<file path="src/rtl/mem_access_unit.sv">
// Load/store unit between a core request port and a single-port word memory.
// Sub-word stores are done as read-modify-write so the memory only ever sees full words.
module mem_access_unit #(
    parameter logic [31:0] BASE_ADDR   = 32'h10010000,
    parameter int unsigned DEPTH_WORDS = 2048
) (
    input  logic        clk,
    input  logic        rst,
    input  logic        req_valid,
    output logic        req_ready,
    input  logic        req_we,
    input  logic [1:0]  req_size,
    input  logic        req_signed,
    input  logic [31:0] req_addr,
    input  logic [31:0] req_wdata,
    output logic        resp_valid,
    input  logic        resp_ready,
    output logic [31:0] resp_rdata,
    output logic        resp_err,
    output logic [31:0] mem_addr,
    output logic [31:0] mem_wdata,
    output logic        mem_write,
    input  logic [31:0] mem_rdata
);

    // state | meaning
    // IDLE  | waiting for a request, req_ready=1
    // LOAD  | memory read in flight, result captured on exit
    // MRD   | read half of a byte/halfword store
    // WRITE | mem_write high for exactly this period
    // RESP  | response held until resp_ready
    typedef enum logic [2:0] {IDLE, LOAD, MRD, WRITE, RESP} state_t;

    localparam logic [31:0] SPAN = 32'(DEPTH_WORDS) << 2;

    state_t      state;
    logic [1:0]  size_q;
    logic        signed_q;
    logic [1:0]  lane_q;
    logic [15:0] wdata_lo;
    logic [31:0] offset;
    logic        req_err;

    always_comb begin
        offset  = req_addr - BASE_ADDR;
        req_err = 1'b0;
        case (req_size)
            2'b00:   req_err = 1'b0;
            2'b01:   req_err = req_addr[0];
            2'b10:   req_err = (req_addr[1:0] != 2'b00);
            default: req_err = 1'b1;
        endcase
        if (offset >= SPAN) req_err = 1'b1;
    end

    function automatic logic [31:0] load_extract(input logic [31:0] w, input logic [1:0] sz,
                                                 input logic sgn, input logic [1:0] a);
        logic [7:0]  b;
        logic [15:0] h;
        b = w[{a, 3'b000} +: 8];
        h = a[1] ? w[31:16] : w[15:0];
        case (sz)
            2'b00:   return {{24{sgn & b[7]}}, b};
            2'b01:   return {{16{sgn & h[15]}}, h};
            default: return w;
        endcase
    endfunction

    function automatic logic [31:0] store_merge(input logic [31:0] w, input logic [15:0] d,
                                                input logic [1:0] sz, input logic [1:0] a);
        logic [31:0] m;
        m = w;
        if (sz == 2'b00) m[{a, 3'b000} +: 8] = d[7:0];
        else if (a[1])   m[31:16] = d;
        else             m[15:0]  = d;
        return m;
    endfunction

    always_ff @(posedge clk or negedge rst) begin
        if (!rst) begin
            state      <= IDLE;
            req_ready  <= 1'b1;
            resp_valid <= 1'b0;
            resp_err   <= 1'b0;
            resp_rdata <= '0;
            mem_write  <= 1'b0;
            mem_addr   <= '0;
            mem_wdata  <= '0;
            size_q     <= '0;
            signed_q   <= 1'b0;
            lane_q     <= '0;
            wdata_lo   <= '0;
        end else begin
            case (state)
                IDLE: begin
                    if (req_valid && req_ready) begin
                        size_q    <= req_size;
                        signed_q  <= req_signed;
                        lane_q    <= req_addr[1:0];
                        wdata_lo  <= req_wdata[15:0];
                        mem_addr  <= {req_addr[31:2], 2'b00};
                        req_ready <= 1'b0;
                        if (req_err) begin
                            resp_err   <= 1'b1;
                            resp_rdata <= '0;
                            resp_valid <= 1'b1;
                            state      <= RESP;
                        end else if (!req_we) begin
                            state <= LOAD;
                        end else if (req_size == 2'b10) begin
                            mem_wdata <= req_wdata;
                            mem_write <= 1'b1;
                            state     <= WRITE;
                        end else begin
                            state <= MRD;
                        end
                    end
                end
                LOAD: begin
                    resp_rdata <= load_extract(mem_rdata, size_q, signed_q, lane_q);
                    resp_err   <= 1'b0;
                    resp_valid <= 1'b1;
                    state      <= RESP;
                end
                MRD: begin
                    mem_wdata <= store_merge(mem_rdata, wdata_lo, size_q, lane_q);
                    mem_write <= 1'b1;
                    state     <= WRITE;
                end
                WRITE: begin
                    mem_write  <= 1'b0;
                    resp_rdata <= '0;
                    resp_err   <= 1'b0;
                    resp_valid <= 1'b1;
                    state      <= RESP;
                end
                RESP: begin
                    if (resp_ready) begin
                        resp_valid <= 1'b0;
                        resp_err   <= 1'b0;
                        resp_rdata <= '0;
                        req_ready  <= 1'b1;
                        state      <= IDLE;
                    end
                end
                default: begin
                    mem_write  <= 1'b0;
                    resp_valid <= 1'b0;
                    req_ready  <= 1'b1;
                    state      <= IDLE;
                end
            endcase
        end
    end

endmodule
</file>
<file path="config.mk">
export PLATFORM = asap7
export DESIGN_NAME = mem_access_unit
export DESIGN_NICKNAME = d
export VERILOG_FILES = /design/src/rtl/mem_access_unit.sv
export SDC_FILE = /design/constraint.sdc
export NUM_CORES = 1
export LEC_CHECK = 0
export BUFFER_PORTS_ARGS = -buffer_cell BUFx4_ASAP7_75t_R
export CAP_MARGIN = 0
export CORE_UTILIZATION = 35
export CORNER = TC
export CTS_CLUSTER_SIZE = 24
export DETAILED_ROUTE_END_ITERATION = 8
export GPL_TIMING_DRIVEN = 0
export PLACE_DENSITY_LB_ADDON = 0.15
export SYNTH_ARGS = -nofsm -noshare
export SYNTH_HDL_FRONTEND = slang
export SYNTH_SLANG_ARGS = --single-unit
</file>
<file path="constraint.sdc">
# times in ps, capacitances in fF
create_clock -name clk -period 405 [get_ports clk]
set_input_delay 40.5 -clock clk [delete_from_list [all_inputs] [get_ports clk]]
set_output_delay 40.5 -clock clk [all_outputs]
set_load 2 [all_outputs]
</file>
# After elaboration in Yosys (flattened, before gate mapping)
# Index checks and enable logic that the tools add are counted.
# op_classes
n_addsub	2
multipliers	0
div	0
magnitude_cmp	1
eq_ne	13
n_shift	3
muxes	36
bitwise	5
n_reduce_logical	19
# ops
operator	n
$mux W32	8
$pmux W32 S2	2
$pmux W32 S4	1
$mux W16	3
$bwmux W32	1
$ge A32 B14 Y1 const B	1
$shift A8 B7 Y32 const A	1
$shiftx A32 B6 Y8	1
$shiftx A8 B7 Y32	1
$sub A32 B29 Y32 const B	1
$ne A2 B2 Y1 const B	6
$pmux W1 S3	4
$pmux W3 S4	1
$reduce_and A4 Y1	3
$mux W1	11
$reduce_and A5 Y1	2
$mux W3	3
$neg A5 Y7	1
$eq A3 B2 Y1 const B	2
$eq A2 B1 Y1 const B	2
$logic_not A2 Y1	2
$pmux W1 S4	1
$reduce_and A2 Y1	2
$reduce_bool A2 Y1	2
other kinds (13)	17
# word_totals
regBits	122
latch_bits	0
ram_bits	0
mem_bits_ro	0
inputBits	104
out_inout_bits	100
elab_cells	91
n_memories	0

# Longest topological paths before layout
# Gate-level depths: netlist of run 1.
# depth
depth_word	6
ltp_mapped	9
mapped_depth_nobuf	6

# Worst setup path before layout of run 1
# No wires, ideal clock.
# synth_path
path_type	input -> register
start	in req_addr[23]
end	reg resp_rdata[14]
setup_time_ps	26.6
arrival_time_ps	314.8
required_ps	378.4
setup_slack_ps	63.7
stages	8
path_buffers	2
cell_sequence	OR4x1 > OR5x1 > OR2x2 > OR5x1 > BUFx6f > BUFx2 > OA22x2 > OAI22x1
# synth_between
elab_chain_len	5
# synth_lines
element	line	text
start, declared	14	input logic [31:0] req_addr,
$sub A32 B29 Y32	45	offset = req_addr - BASE_ADDR;
$ge A32 B14 Y1	53	if (offset >= SPAN) req_err = 1'b1;
$mux W1	53	
$ne A2 B2 Y1 (no source line)	n/a	
$reduce_and A4 Y1 (no source line)	n/a	
end signal, assigned	120	resp_rdata <= load_extract(mem_rdata, size_q, signed_q, lane_q);
end, declared	18	output logic [31:0] resp_rdata,
# No other way between the ends.
# A chain may end at the register's enable or synchronous reset.

# Final worst setup path of run 1
# layout_path
start	reg state[0]
end	reg mem_wdata[1]
# layout_between
elab_chain_len	3
elab_cells_between_ends	9
cone_classes	eq/ne: 5; mux: 1; reduce/logical: 3
# layout_lines
element	line	text
start, declared	36	state_t state;
start signal, assigned	81	state <= IDLE;
start signal, assigned	107	state <= RESP;
start signal, assigned	109	state <= LOAD;
$eq A3 B2 Y1 or $logic_not A3 Y1 (tied branches)	94	case (state)
$reduce_bool A2 Y1 (no source line) or $ne A2 B2 Y1 (tied branches)	n/a	
$reduce_and A5 Y1 (no source line)	n/a	
end signal, assigned	111	mem_wdata <= req_wdata;
end signal, assigned	126	mem_wdata <= store_merge(mem_rdata, wdata_lo, size_q, lane_q);
end, declared	21	output logic [31:0] mem_wdata,
# Several ways; a longest one is shown, not always the timed one.

==> results of run 1 <==
## repair_timing
| item | CTS | global route |
|---|---|---|
| endpoints found under the hold margin | 80 | 2 |
| endpoints found under the setup margin | 0 | 0 |
| hold buffers | 103 | 2 |
## state kept, by name, indices dropped and copies added, names as in the netlist
name,flops
state,3
resp_err,1
mem_write,1
req_ready,1
resp_rdata,32
mem_wdata,32
mem_addr,30
resp_valid,1
size_q,2
lane_q,2
wdata_lo,16
signed_q,1
## path summary, 6_finish.rpt
kind | end | slack (ps) | cells past startpoint
max reg2reg | mem_wdata[1] | 40 | 7
max | mem_wdata[1] | 40 | 7
min | mem_wdata[20] | 6 | 4
min reg2reg | resp_rdata[7] | 58 | 1
max in group asynchronous | req_ready | 278 | 5
min in group clk | mem_addr[29] | 6 | 3
## logic make-up (layout without fill, tap and decap cells)
logic type,after synthesis,after routing,synth area share (%)
other,2,124,0.0690
AND/OR/NAND/NOR,338,338,24.7
buffers and inverters,214,554,9.65
XOR/XNOR,1,1,0.126
AO/OA/AOI/OAI,340,340,29.0
flip-flops,122,122,36.5
## per-layer routing
| layer | track usage (%) | share of wire [%] | vias up |
|---|---|---|---|
| M6 | 0 | 0 | 0 |
| M7 | 0 | 0 | - |
| M2 | 25.5 | 37 | 6585 |
| M3 | 22.1 | 48 | 807 |
| M5 | 3.68 | 4.7 | 0 |
| M1 | - | - | 4358 |
| M4 | 4.08 | 10 | 182 |
## worst max-delay path, cell delays in order (launching register included)
cell	delay (ps)
DFFASRHQNx1	83
NAND2x1	35
OR2x2	39
BUFx2	40
BUFx2	48
BUFx2	56
NAND2x1	15
OA211x2	33
## cell type report
cell class / instances / area [sq um] / area share (%)
tie cells: 124 / 5.42 / 3.18
well taps: 140 / 4.08 / 2.39
repair buffers: 308 / 29.0 / 17.0
clock buffers: 21 / 3.99 / 2.34
inverters: 126 / 5.51 / 3.23
flip-flops and latches: 122 / 46.2 / 27.1
clock inverters: 11 / 1.25 / 0.735
multi-input cells: 679 / 68.2 / 40.0
plain buffers: 88 / 6.72 / 3.94
## power groups by stage
stage          clock, mW  combinational [mW]  sequential, mW
5_1_grt            0.404                1.13           0.456
2_1_floorplan          0               0.814           0.444
3_5_place_dp           0                1.06           0.455
6_report           0.386                1.08           0.451
4_1_cts            0.391                1.08           0.451
3_3_place_gp           0                1.05           0.457
## per-stage QoR
stage	area [sq um]	hold WS (ps)	utilization [%]
finish	171	5.99	47.6
global route	171	0.756	47.6
CTS	170	0.0175	47.6
detailed placement	158	56.9	44.0
global placement	157	56.9	43.8
floorplan	132	13.8	-
## synthesized netlist by cell type, drive strengths merged, types with 13 or more instances
cell type    n
AO21       155
INV        126
DFFASRHQN  122
BUF         88
OA211       83
NAND2       81
NOR2        67
OR3         48
AND2        44
AND3        36
AO32        30
OR4         25
OA21        15
AO22        14
OR5         13
==> impl_metrics.py, run 1 <==
metrics = {
    "power_and_ir_drop": {
        "ir_drop_mv": 3.59,
        "p_sw_mw": 0.805,
        "power_mw": 1.92,
        "intPower_mw": 1.11,
        "switching_share_pct": 42.0,
        "seqPwrFrac_pct": 23.5,
        "p_leak_nw": 137,
        "powerDensity_nw_per_um2": 11300,
        "clock_power_share_pct": 20.1,
        "pwr-share-comb_pct": 56.4,
    },
    "synth": {
        "yosys-top-cells-area": "DFFASRHQNx1 (36%), AO21x1 (11%), OA211x2 (7.6%)",
        "synth_area_sq_um": 127,
        "ys_async_sr_fraction_pct": 100,
        "synth-seq-cells": 122,
        "avgSynthCellArea_sq_um": 0.125,
        "syn_inst": 1017,
        "synthFlopType": "DFFASRHQNx1",
        "synth.top_cell.area_share_pct": 36.5,
        "yosysWarnings": 1,
        "synth_cell_types": 34,
        "yosys.area.top_type": "DFFASRHQNx1",
        "ys_seq_area_share_pct": 36.5,
    },
    "sta": {
        "worst_slack_ps": 39.5,
        "tightest_slew_ps": 143,
        "hold_viol_final": 0,
        "slew_violations": 0,
        "fmax_mhz": 2740,
        "final.period_utilization_pct": 90.2,
        "skew_ps": 7.14,
        "timing.setup.tns_ps": 0,
        "rsz0062_at_grt": "false",
        "slew_headroom_pct": 55.3,
        "setup_viol": 0,
        "fin_crit_ps": 365,
    },
    "routing": {
        "wl_m3_microns": 1980,
        "via_per_inst": 7.37,
        "final_antenna_net_count": 0,
        "drt-wirelength-per-cell_microns": 2.57,
        "wl_m2_microns": 1550,
        "drt-total-wl_microns": 4160,
        "drc_errors": 0,
        "drtIter0Drc": 333,
        "drt_first_pass_iters": 4,
        "wl_m4_microns": 436,
        "route.vias.total": 11900,
    },
    "worst_hold_path": {
        "hold_path_class": "input port to asynchronous set/reset pin",
    },
    "outcome": {
        "outcome": "finished clean",
    },
    "clock_network": {
        "clock_latency_ps": 88,
        "cts_setup_buffers": 0,
        "postCtsResizedCells": 0,
        "clock_path_buffers": 2,
        "cts_tree": "done",
        "numCtsBuffers": 17,
        "cts-root-buf": "BUFx4",
        "clkTransAtPathRegs_ps": 16,
        "htreeDepth": 4,
        "cts_sinks": 122,
    },
    "floorplan": {
        "row_count": 70,
        "coreArea_sq_um": 358,
        "dieArea_sq_um": 442,
        "chipWidth_microns": 21.0,
        "io-pin-count": 204,
        "start_util_pct": 35.4,
        "fp.dieH_microns": 21.0,
    },
    "placement": {
        "dp_cells": 1482,
        "port_buffers": 201,
        "pre_cts_slack_ps": 0.925,
        "gp_congestion": 0.596,
        "hpwl_microns": 3200,
    },
    "global_routing": {
        "grt-ovfl-total": 0,
        "grt_start_max_net_pins": 51,
        "track_usage_pct": 11.3,
        "first_global_vias": 10900,
        "grt_first_pass_wirelength_microns": 6100,
    },
    "worst_setup_path": {
        "crit_path_end_kind": "flip-flop",
        "worstSetupStartpointType": "flip-flop",
        "timing.rr.start": "state[0]",
        "cp.required_ps": 483,
        "arrival_ps": 443,
        "cp-startpoint": "state[0]",
        "worstPathMaxFanout": 10,
        "worstSetupPathType": "flip-flop to flip-flop",
    },
    "finish": {
        "syn_to_final_growth_pct": 34.5,
        "drive_gt1_share_pct": 39.8,
        "final_common_cell": "BUFx4",
        "antenna_cells": 0,
        "nFillCells": 2017,
        "final_cell_mix": "BUFx4 (202), BUFx2 (189), AO21x1 (155)",
        "instances_no_fill": 1619,
        "final_nets": 1570,
    },
    "job": {
        "maxCapViolCount": 0,
    },
}
(Power assumes the default switching activity.)
==> run 2, diff against run 1 <==
CORE_MARGIN = 1.5   (was default)
==> run 2 against run 1 <==
Sequential share of layout area rose by 0.063 points. Total power hardly changed. Routed wire length is 3.9% higher. Core utilization fell by 0.24 points. Global-route usage decreased by 0.69 points. Sequential cell count unchanged. Clock-buffer cell count fell by 1.
==> impl_metrics.py, run 2 (synthesized netlist as in run 1, its figures left out) <==
metrics = {
    "outcome": {
        "outcome": "finished clean",
    },
    "global_routing": {
        "grt-ovfl-total": 0,
        "first_global_vias": 10900,
        "grt_start_max_net_pins": 123,
        "track_usage_pct": 10.6,
        "grt_first_pass_wirelength_microns": 6330,
    },
    "worst_setup_path": {
        "crit_path_end_kind": "flip-flop",
        "worstSetupPathType": "flip-flop to flip-flop",
        "worstPathMaxFanout": 10,
        "cp.required_ps": 482,
        "worstSetupStartpointType": "flip-flop",
        "arrival_ps": 441,
        "ff2ff_path_depth": 7,
    },
    "routing": {
        "drt-total-wl_microns": 4320,
        "route.vias.total": 12000,
        "drt-wirelength-per-cell_microns": 2.67,
        "wl_m3_microns": 2040,
        "topRoutingLayerUsed": "M5",
        "wl_m4_microns": 453,
        "via_per_inst": 7.39,
        "drc_errors": 0,
        "drt_first_pass_iters": 4,
        "final_antenna_net_count": 0,
        "drtIter0Drc": 242,
        "wl_m2_microns": 1610,
    },
    "clock_network": {
        "cts_tree": "done",
        "numCtsBuffers": 17,
        "htreeDepth": 4,
        "cts-root-buf": "BUFx4",
        "clkTransAtPathRegs_ps": 17,
        "postCtsResizedCells": 0,
        "clock_path_buffers": 2,
        "clock_latency_ps": 88,
        "cts_sinks": 122,
    },
    "finish": {
        "syn_to_final_growth_pct": 34.2,
        "reg_top3": "mem_wdata x32, resp_rdata x32, mem_addr x30",
        "multi_input_area_sq_um": 68.2,
        "final_cell_mix": "BUFx4 (202), BUFx2 (188), AO21x1 (155)",
        "final_nets": 1569,
        "regArea_sq_um": 46.2,
        "drive_gt1_share_pct": 39.8,
        "final_common_cell": "BUFx4",
        "antenna_cells": 0,
        "nFillCells": 2011,
    },
    "worst_hold_path": {
        "hold_depth": 3,
        "hold_path_class": "input port to flip-flop",
    },
    "sta": {
        "setup_viol": 0,
        "hold_ws_ps": 5.27,
        "fmax_mhz": 2750,
        "fin_crit_ps": 363,
        "skew_ps": 6.63,
        "final.period_utilization_pct": 89.7,
        "rsz0062_at_grt": "false",
        "slew_headroom_pct": 65.6,
        "tightest_slew_ps": 110,
        "timing.setup.tns_ps": 0,
        "slew_violations": 0,
        "hold_viol_final": 0,
    },
    "floorplan": {
        "dieArea_sq_um": 485,
        "coreArea_sq_um": 359,
        "row_count": 70,
        "start_util_pct": 35.3,
        "chipWidth_microns": 22.0,
        "io-pin-count": 204,
        "fp.dieH_microns": 22.0,
    },
    "power_and_ir_drop": {
        "powerDensity_nw_per_um2": 11300,
        "ir_drop_mv": 3.98,
        "p_leak_nw": 137,
    },
    "placement": {
        "port_buffers": 201,
        "gp_congestion": 0.604,
        "hpwl_microns": 3320,
    },
    "job": {
        "maxCapViolCount": 0,
    },
}
[run 2: layout make-up]
type	count	area share, %
sequential	122	27.2
buffer	88	3.95
timing repair buffer	307	17.0
multi-input combinational	679	40.1
clock inverter	12	0.651
inverter	126	3.24
tap	140	2.40
clock buffer	20	2.25
tie	124	3.19
[run 2: final timing paths]
kind	from	endpoint	slack (ps)
setup / recovery	state[0]	mem_wdata[0]	42
hold reg to reg	resp_rdata[7]	resp_rdata[7]	57
setup reg to reg	state[0]	mem_wdata[0]	42
min in group asynchronous	rst	wdata_lo[7]	14
hold / removal	req_addr[26]	mem_addr[26]	5
max in group asynchronous	rst	req_ready	317
[run 2: timing repair]
item	CTS	global route
setup endpoints to repair	0	0
setup buffers	0	0
hold buffers	99	5
hold endpoints to repair	52	24
[run 2: metal layers]
metal  GRT usage (%)  vias to the layer above
M1                 -                     4356
M2              24.1                     6578
M3              20.6                      864
M4              3.55                      158
M5              3.65                        0
M6                 0                        0
M7                 0                        -
[run 2: critical path, cell delays in order, from the launching register on]
cell and delay [ps]:
DFFASRHQNx1 84, NAND2x1 35, OR2x2 39, BUFx2 40
BUFx2 46, BUFx2 54, NAND2x1 14, OA211x2 33
[run 2: report_power, final]
| part | switching, mW | leakage (nW) | internal (mW) | total [mW] |
|---|---|---|---|---|
| combinational | 0.570 | 111 | 0.516 | 1.09 |
| sequential | 0.0695 | 18.8 | 0.382 | 0.451 |
| clock | 0.172 | 6.97 | 0.209 | 0.381 |
[run 2: stage by stage]
stage	area (sq um)	instances	total power, mW	utilization [%]	setup slack [ps]
after floorplan	132	1139	1.26	-	63.7
after global placement	157	1480	1.51	43.6	-1.39
after detailed placement	157	1480	1.51	43.6	0.0537
after CTS	169	1611	1.91	47.0	43.7
after global routing	170	1618	1.99	47.4	29.4
final	170	1618	1.92	47.4	41.8
==> run 3, diff against run 2 <==
CTS_BUF_LIST = BUFx4_ASAP7_75t_R   (was default)
==> run 3 against run 2 <==
Worst setup slack got worse by 0.51 ps. Via count decreased by 2.3%. Sequential share of layout area increased by 0.69 points. Clock power decreased by 34%. Combinational power about the same. Critical path depth increased by 3. Largest cell class unchanged. Largest power group unchanged. Highest routed layer unchanged.
==> impl_metrics.py, run 3 (synthesized netlist as in run 1, its figures left out) <==
metrics = {
    "finish": {
        "fin_area_sq_um": 166,
        "reg_top3": "mem_wdata x32, resp_rdata x32, mem_addr x30",
        "instances_no_fill": 1586,
        "nFillCells": 1999,
        "final_common_cell": "BUFx4",
        "final_nets": 1537,
        "final_cell_mix": "BUFx4 (219), AO21x1 (155), BUFx2 (155)",
        "drive_gt1_share_pct": 38.5,
        "utilization_pct": 46.2,
        "antenna_cells": 0,
        "syn_to_final_growth_pct": 30.8,
    },
    "global_routing": {
        "grt-ovfl-total": 0,
        "grt_start_max_net_pins": 123,
        "first_global_vias": 10700,
        "track_usage_pct": 10.5,
        "grt_first_pass_wirelength_microns": 6240,
    },
    "worst_setup_path": {
        "worstSetupStartpointType": "input port",
        "crit_path_end_kind": "flip-flop",
        "arrival_ps": 420,
        "worstSetupPathType": "input port to flip-flop",
        "worstPathMaxFanout": 10,
        "cp.required_ps": 461,
    },
    "floorplan": {
        "start_util_pct": 35.3,
        "coreArea_sq_um": 359,
        "dieArea_sq_um": 485,
        "row_count": 70,
        "io-pin-count": 204,
        "chipWidth_microns": 22.0,
        "fp.dieH_microns": 22.0,
    },
    "routing": {
        "drtIter0Drc": 259,
        "via_per_inst": 7.36,
        "drt_first_pass_iters": 4,
        "drt-wirelength-per-cell_microns": 2.70,
        "final_antenna_net_count": 0,
        "drc_errors": 0,
        "drt-total-wl_microns": 4280,
        "route.vias.total": 11700,
    },
    "power_and_ir_drop": {
        "power_mw": 1.78,
        "powerDensity_nw_per_um2": 10700,
        "p_leak_nw": 132,
        "ir_drop_mv": 3.21,
    },
    "sta": {
        "hold_ws_ps": 6.16,
        "slew_violations": 0,
        "setup_viol": 0,
        "timing.setup.tns_ps": 0,
        "hold_viol_final": 0,
        "skew_ps": 5.96,
        "slew_headroom_pct": 64.4,
        "worst_slack_ps": 41.3,
        "fin_crit_ps": 364,
        "fmax_mhz": 2750,
        "rsz0062_at_grt": "false",
        "tightest_slew_ps": 114,
        "final.period_utilization_pct": 89.8,
    },
    "clock_network": {
        "cts-root-buf": "BUFx4",
        "clock_latency_ps": 78,
        "clkTransAtPathRegs_ps": 25,
        "cts_sinks": 122,
        "numCtsBuffers": 17,
        "clock_path_buffers": 2,
        "cts_tree": "done",
        "htreeDepth": 4,
    },
    "worst_hold_path": {
        "hold_path_class": "input port to flip-flop",
    },
    "placement": {
        "placed_cell_area_sq_um": 157,
        "hpwl_microns": 3320,
        "pre_cts_slack_ps": 0.0537,
        "dp_cells": 1480,
        "port_buffers": 201,
        "gp_congestion": 0.604,
    },
    "outcome": {
        "outcome": "finished clean",
    },
    "job": {
        "maxCapViolCount": 0,
    },
}
## run 3: cell count changes in the layout (fill, tap and decap cells not counted)
cell,change
INVx2,+2
BUFx8,-1
BUFx2,-33
BUFx10,-17
BUFx4,+17
## run 3: where the power goes
part | switching [mW] | internal (mW)
sequential | 0.0693 | 0.380
combinational | 0.568 | 0.512
clock | 0.157 | 0.0960
total | 0.795 | 0.987
## run 3: timing repair
action,4_1_cts,5_1_grt
setup buffers,0,0
endpoints found under the hold margin,52,31
hold buffers,63,9
gates resized for setup,0,0
## run 3: path summary, 6_finish.rpt
| path | from | cells past startpoint | slack, ps | to |
|---|---|---|---|---|
| setup / recovery | req_addr[23] | 10 | 41 | mem_wdata[0] |
| hold / removal | req_addr[15] | 3 | 6 | mem_addr[15] |
| setup reg to reg | state[0] | 5 | 43 | mem_wdata[0] |
| hold reg to reg | resp_rdata[7] | 1 | 57 | resp_rdata[7] |
| max in group asynchronous | rst | 3 | 326 | req_ready |
| min in group asynchronous | rst | 3 | 7 | resp_rdata[0] |
## run 3: worst max-delay path, stage by stage
cell and delay, ps:
BUFx2 15, BUFx2 17, BUFx4 25, OR4x1 51, OR4x1 48, OR5x1 55, NAND3x1 47, AND2x2 43
BUFx2 38, OA211x2 33
## run 3: metal layers
layer,vias up,wire [microns],GRT usage [%]
M7,-,0,0
M6,0,0,0
M5,0,219,3.72
M4,169,440,3.50
M3,826,2020,20.3
M2,6389,1600,23.8
M1,4292,-,-
## run 3: cell type report
| class | instances | area [sq um] | share of cell area, % |
|---|---|---|---|
| multi-input combinational | 679 | 68.2 | 41.1 |
| sequential | 122 | 46.2 | 27.9 |
| buffer | 88 | 6.72 | 4.05 |
| tie | 124 | 5.42 | 3.27 |
| timing repair buffer | 275 | 26.6 | 16.1 |
| inverter | 126 | 5.51 | 3.32 |
| clock buffer | 18 | 1.84 | 1.11 |
| clock inverter | 14 | 1.22 | 0.738 |
| tap | 140 | 4.08 | 2.46 |
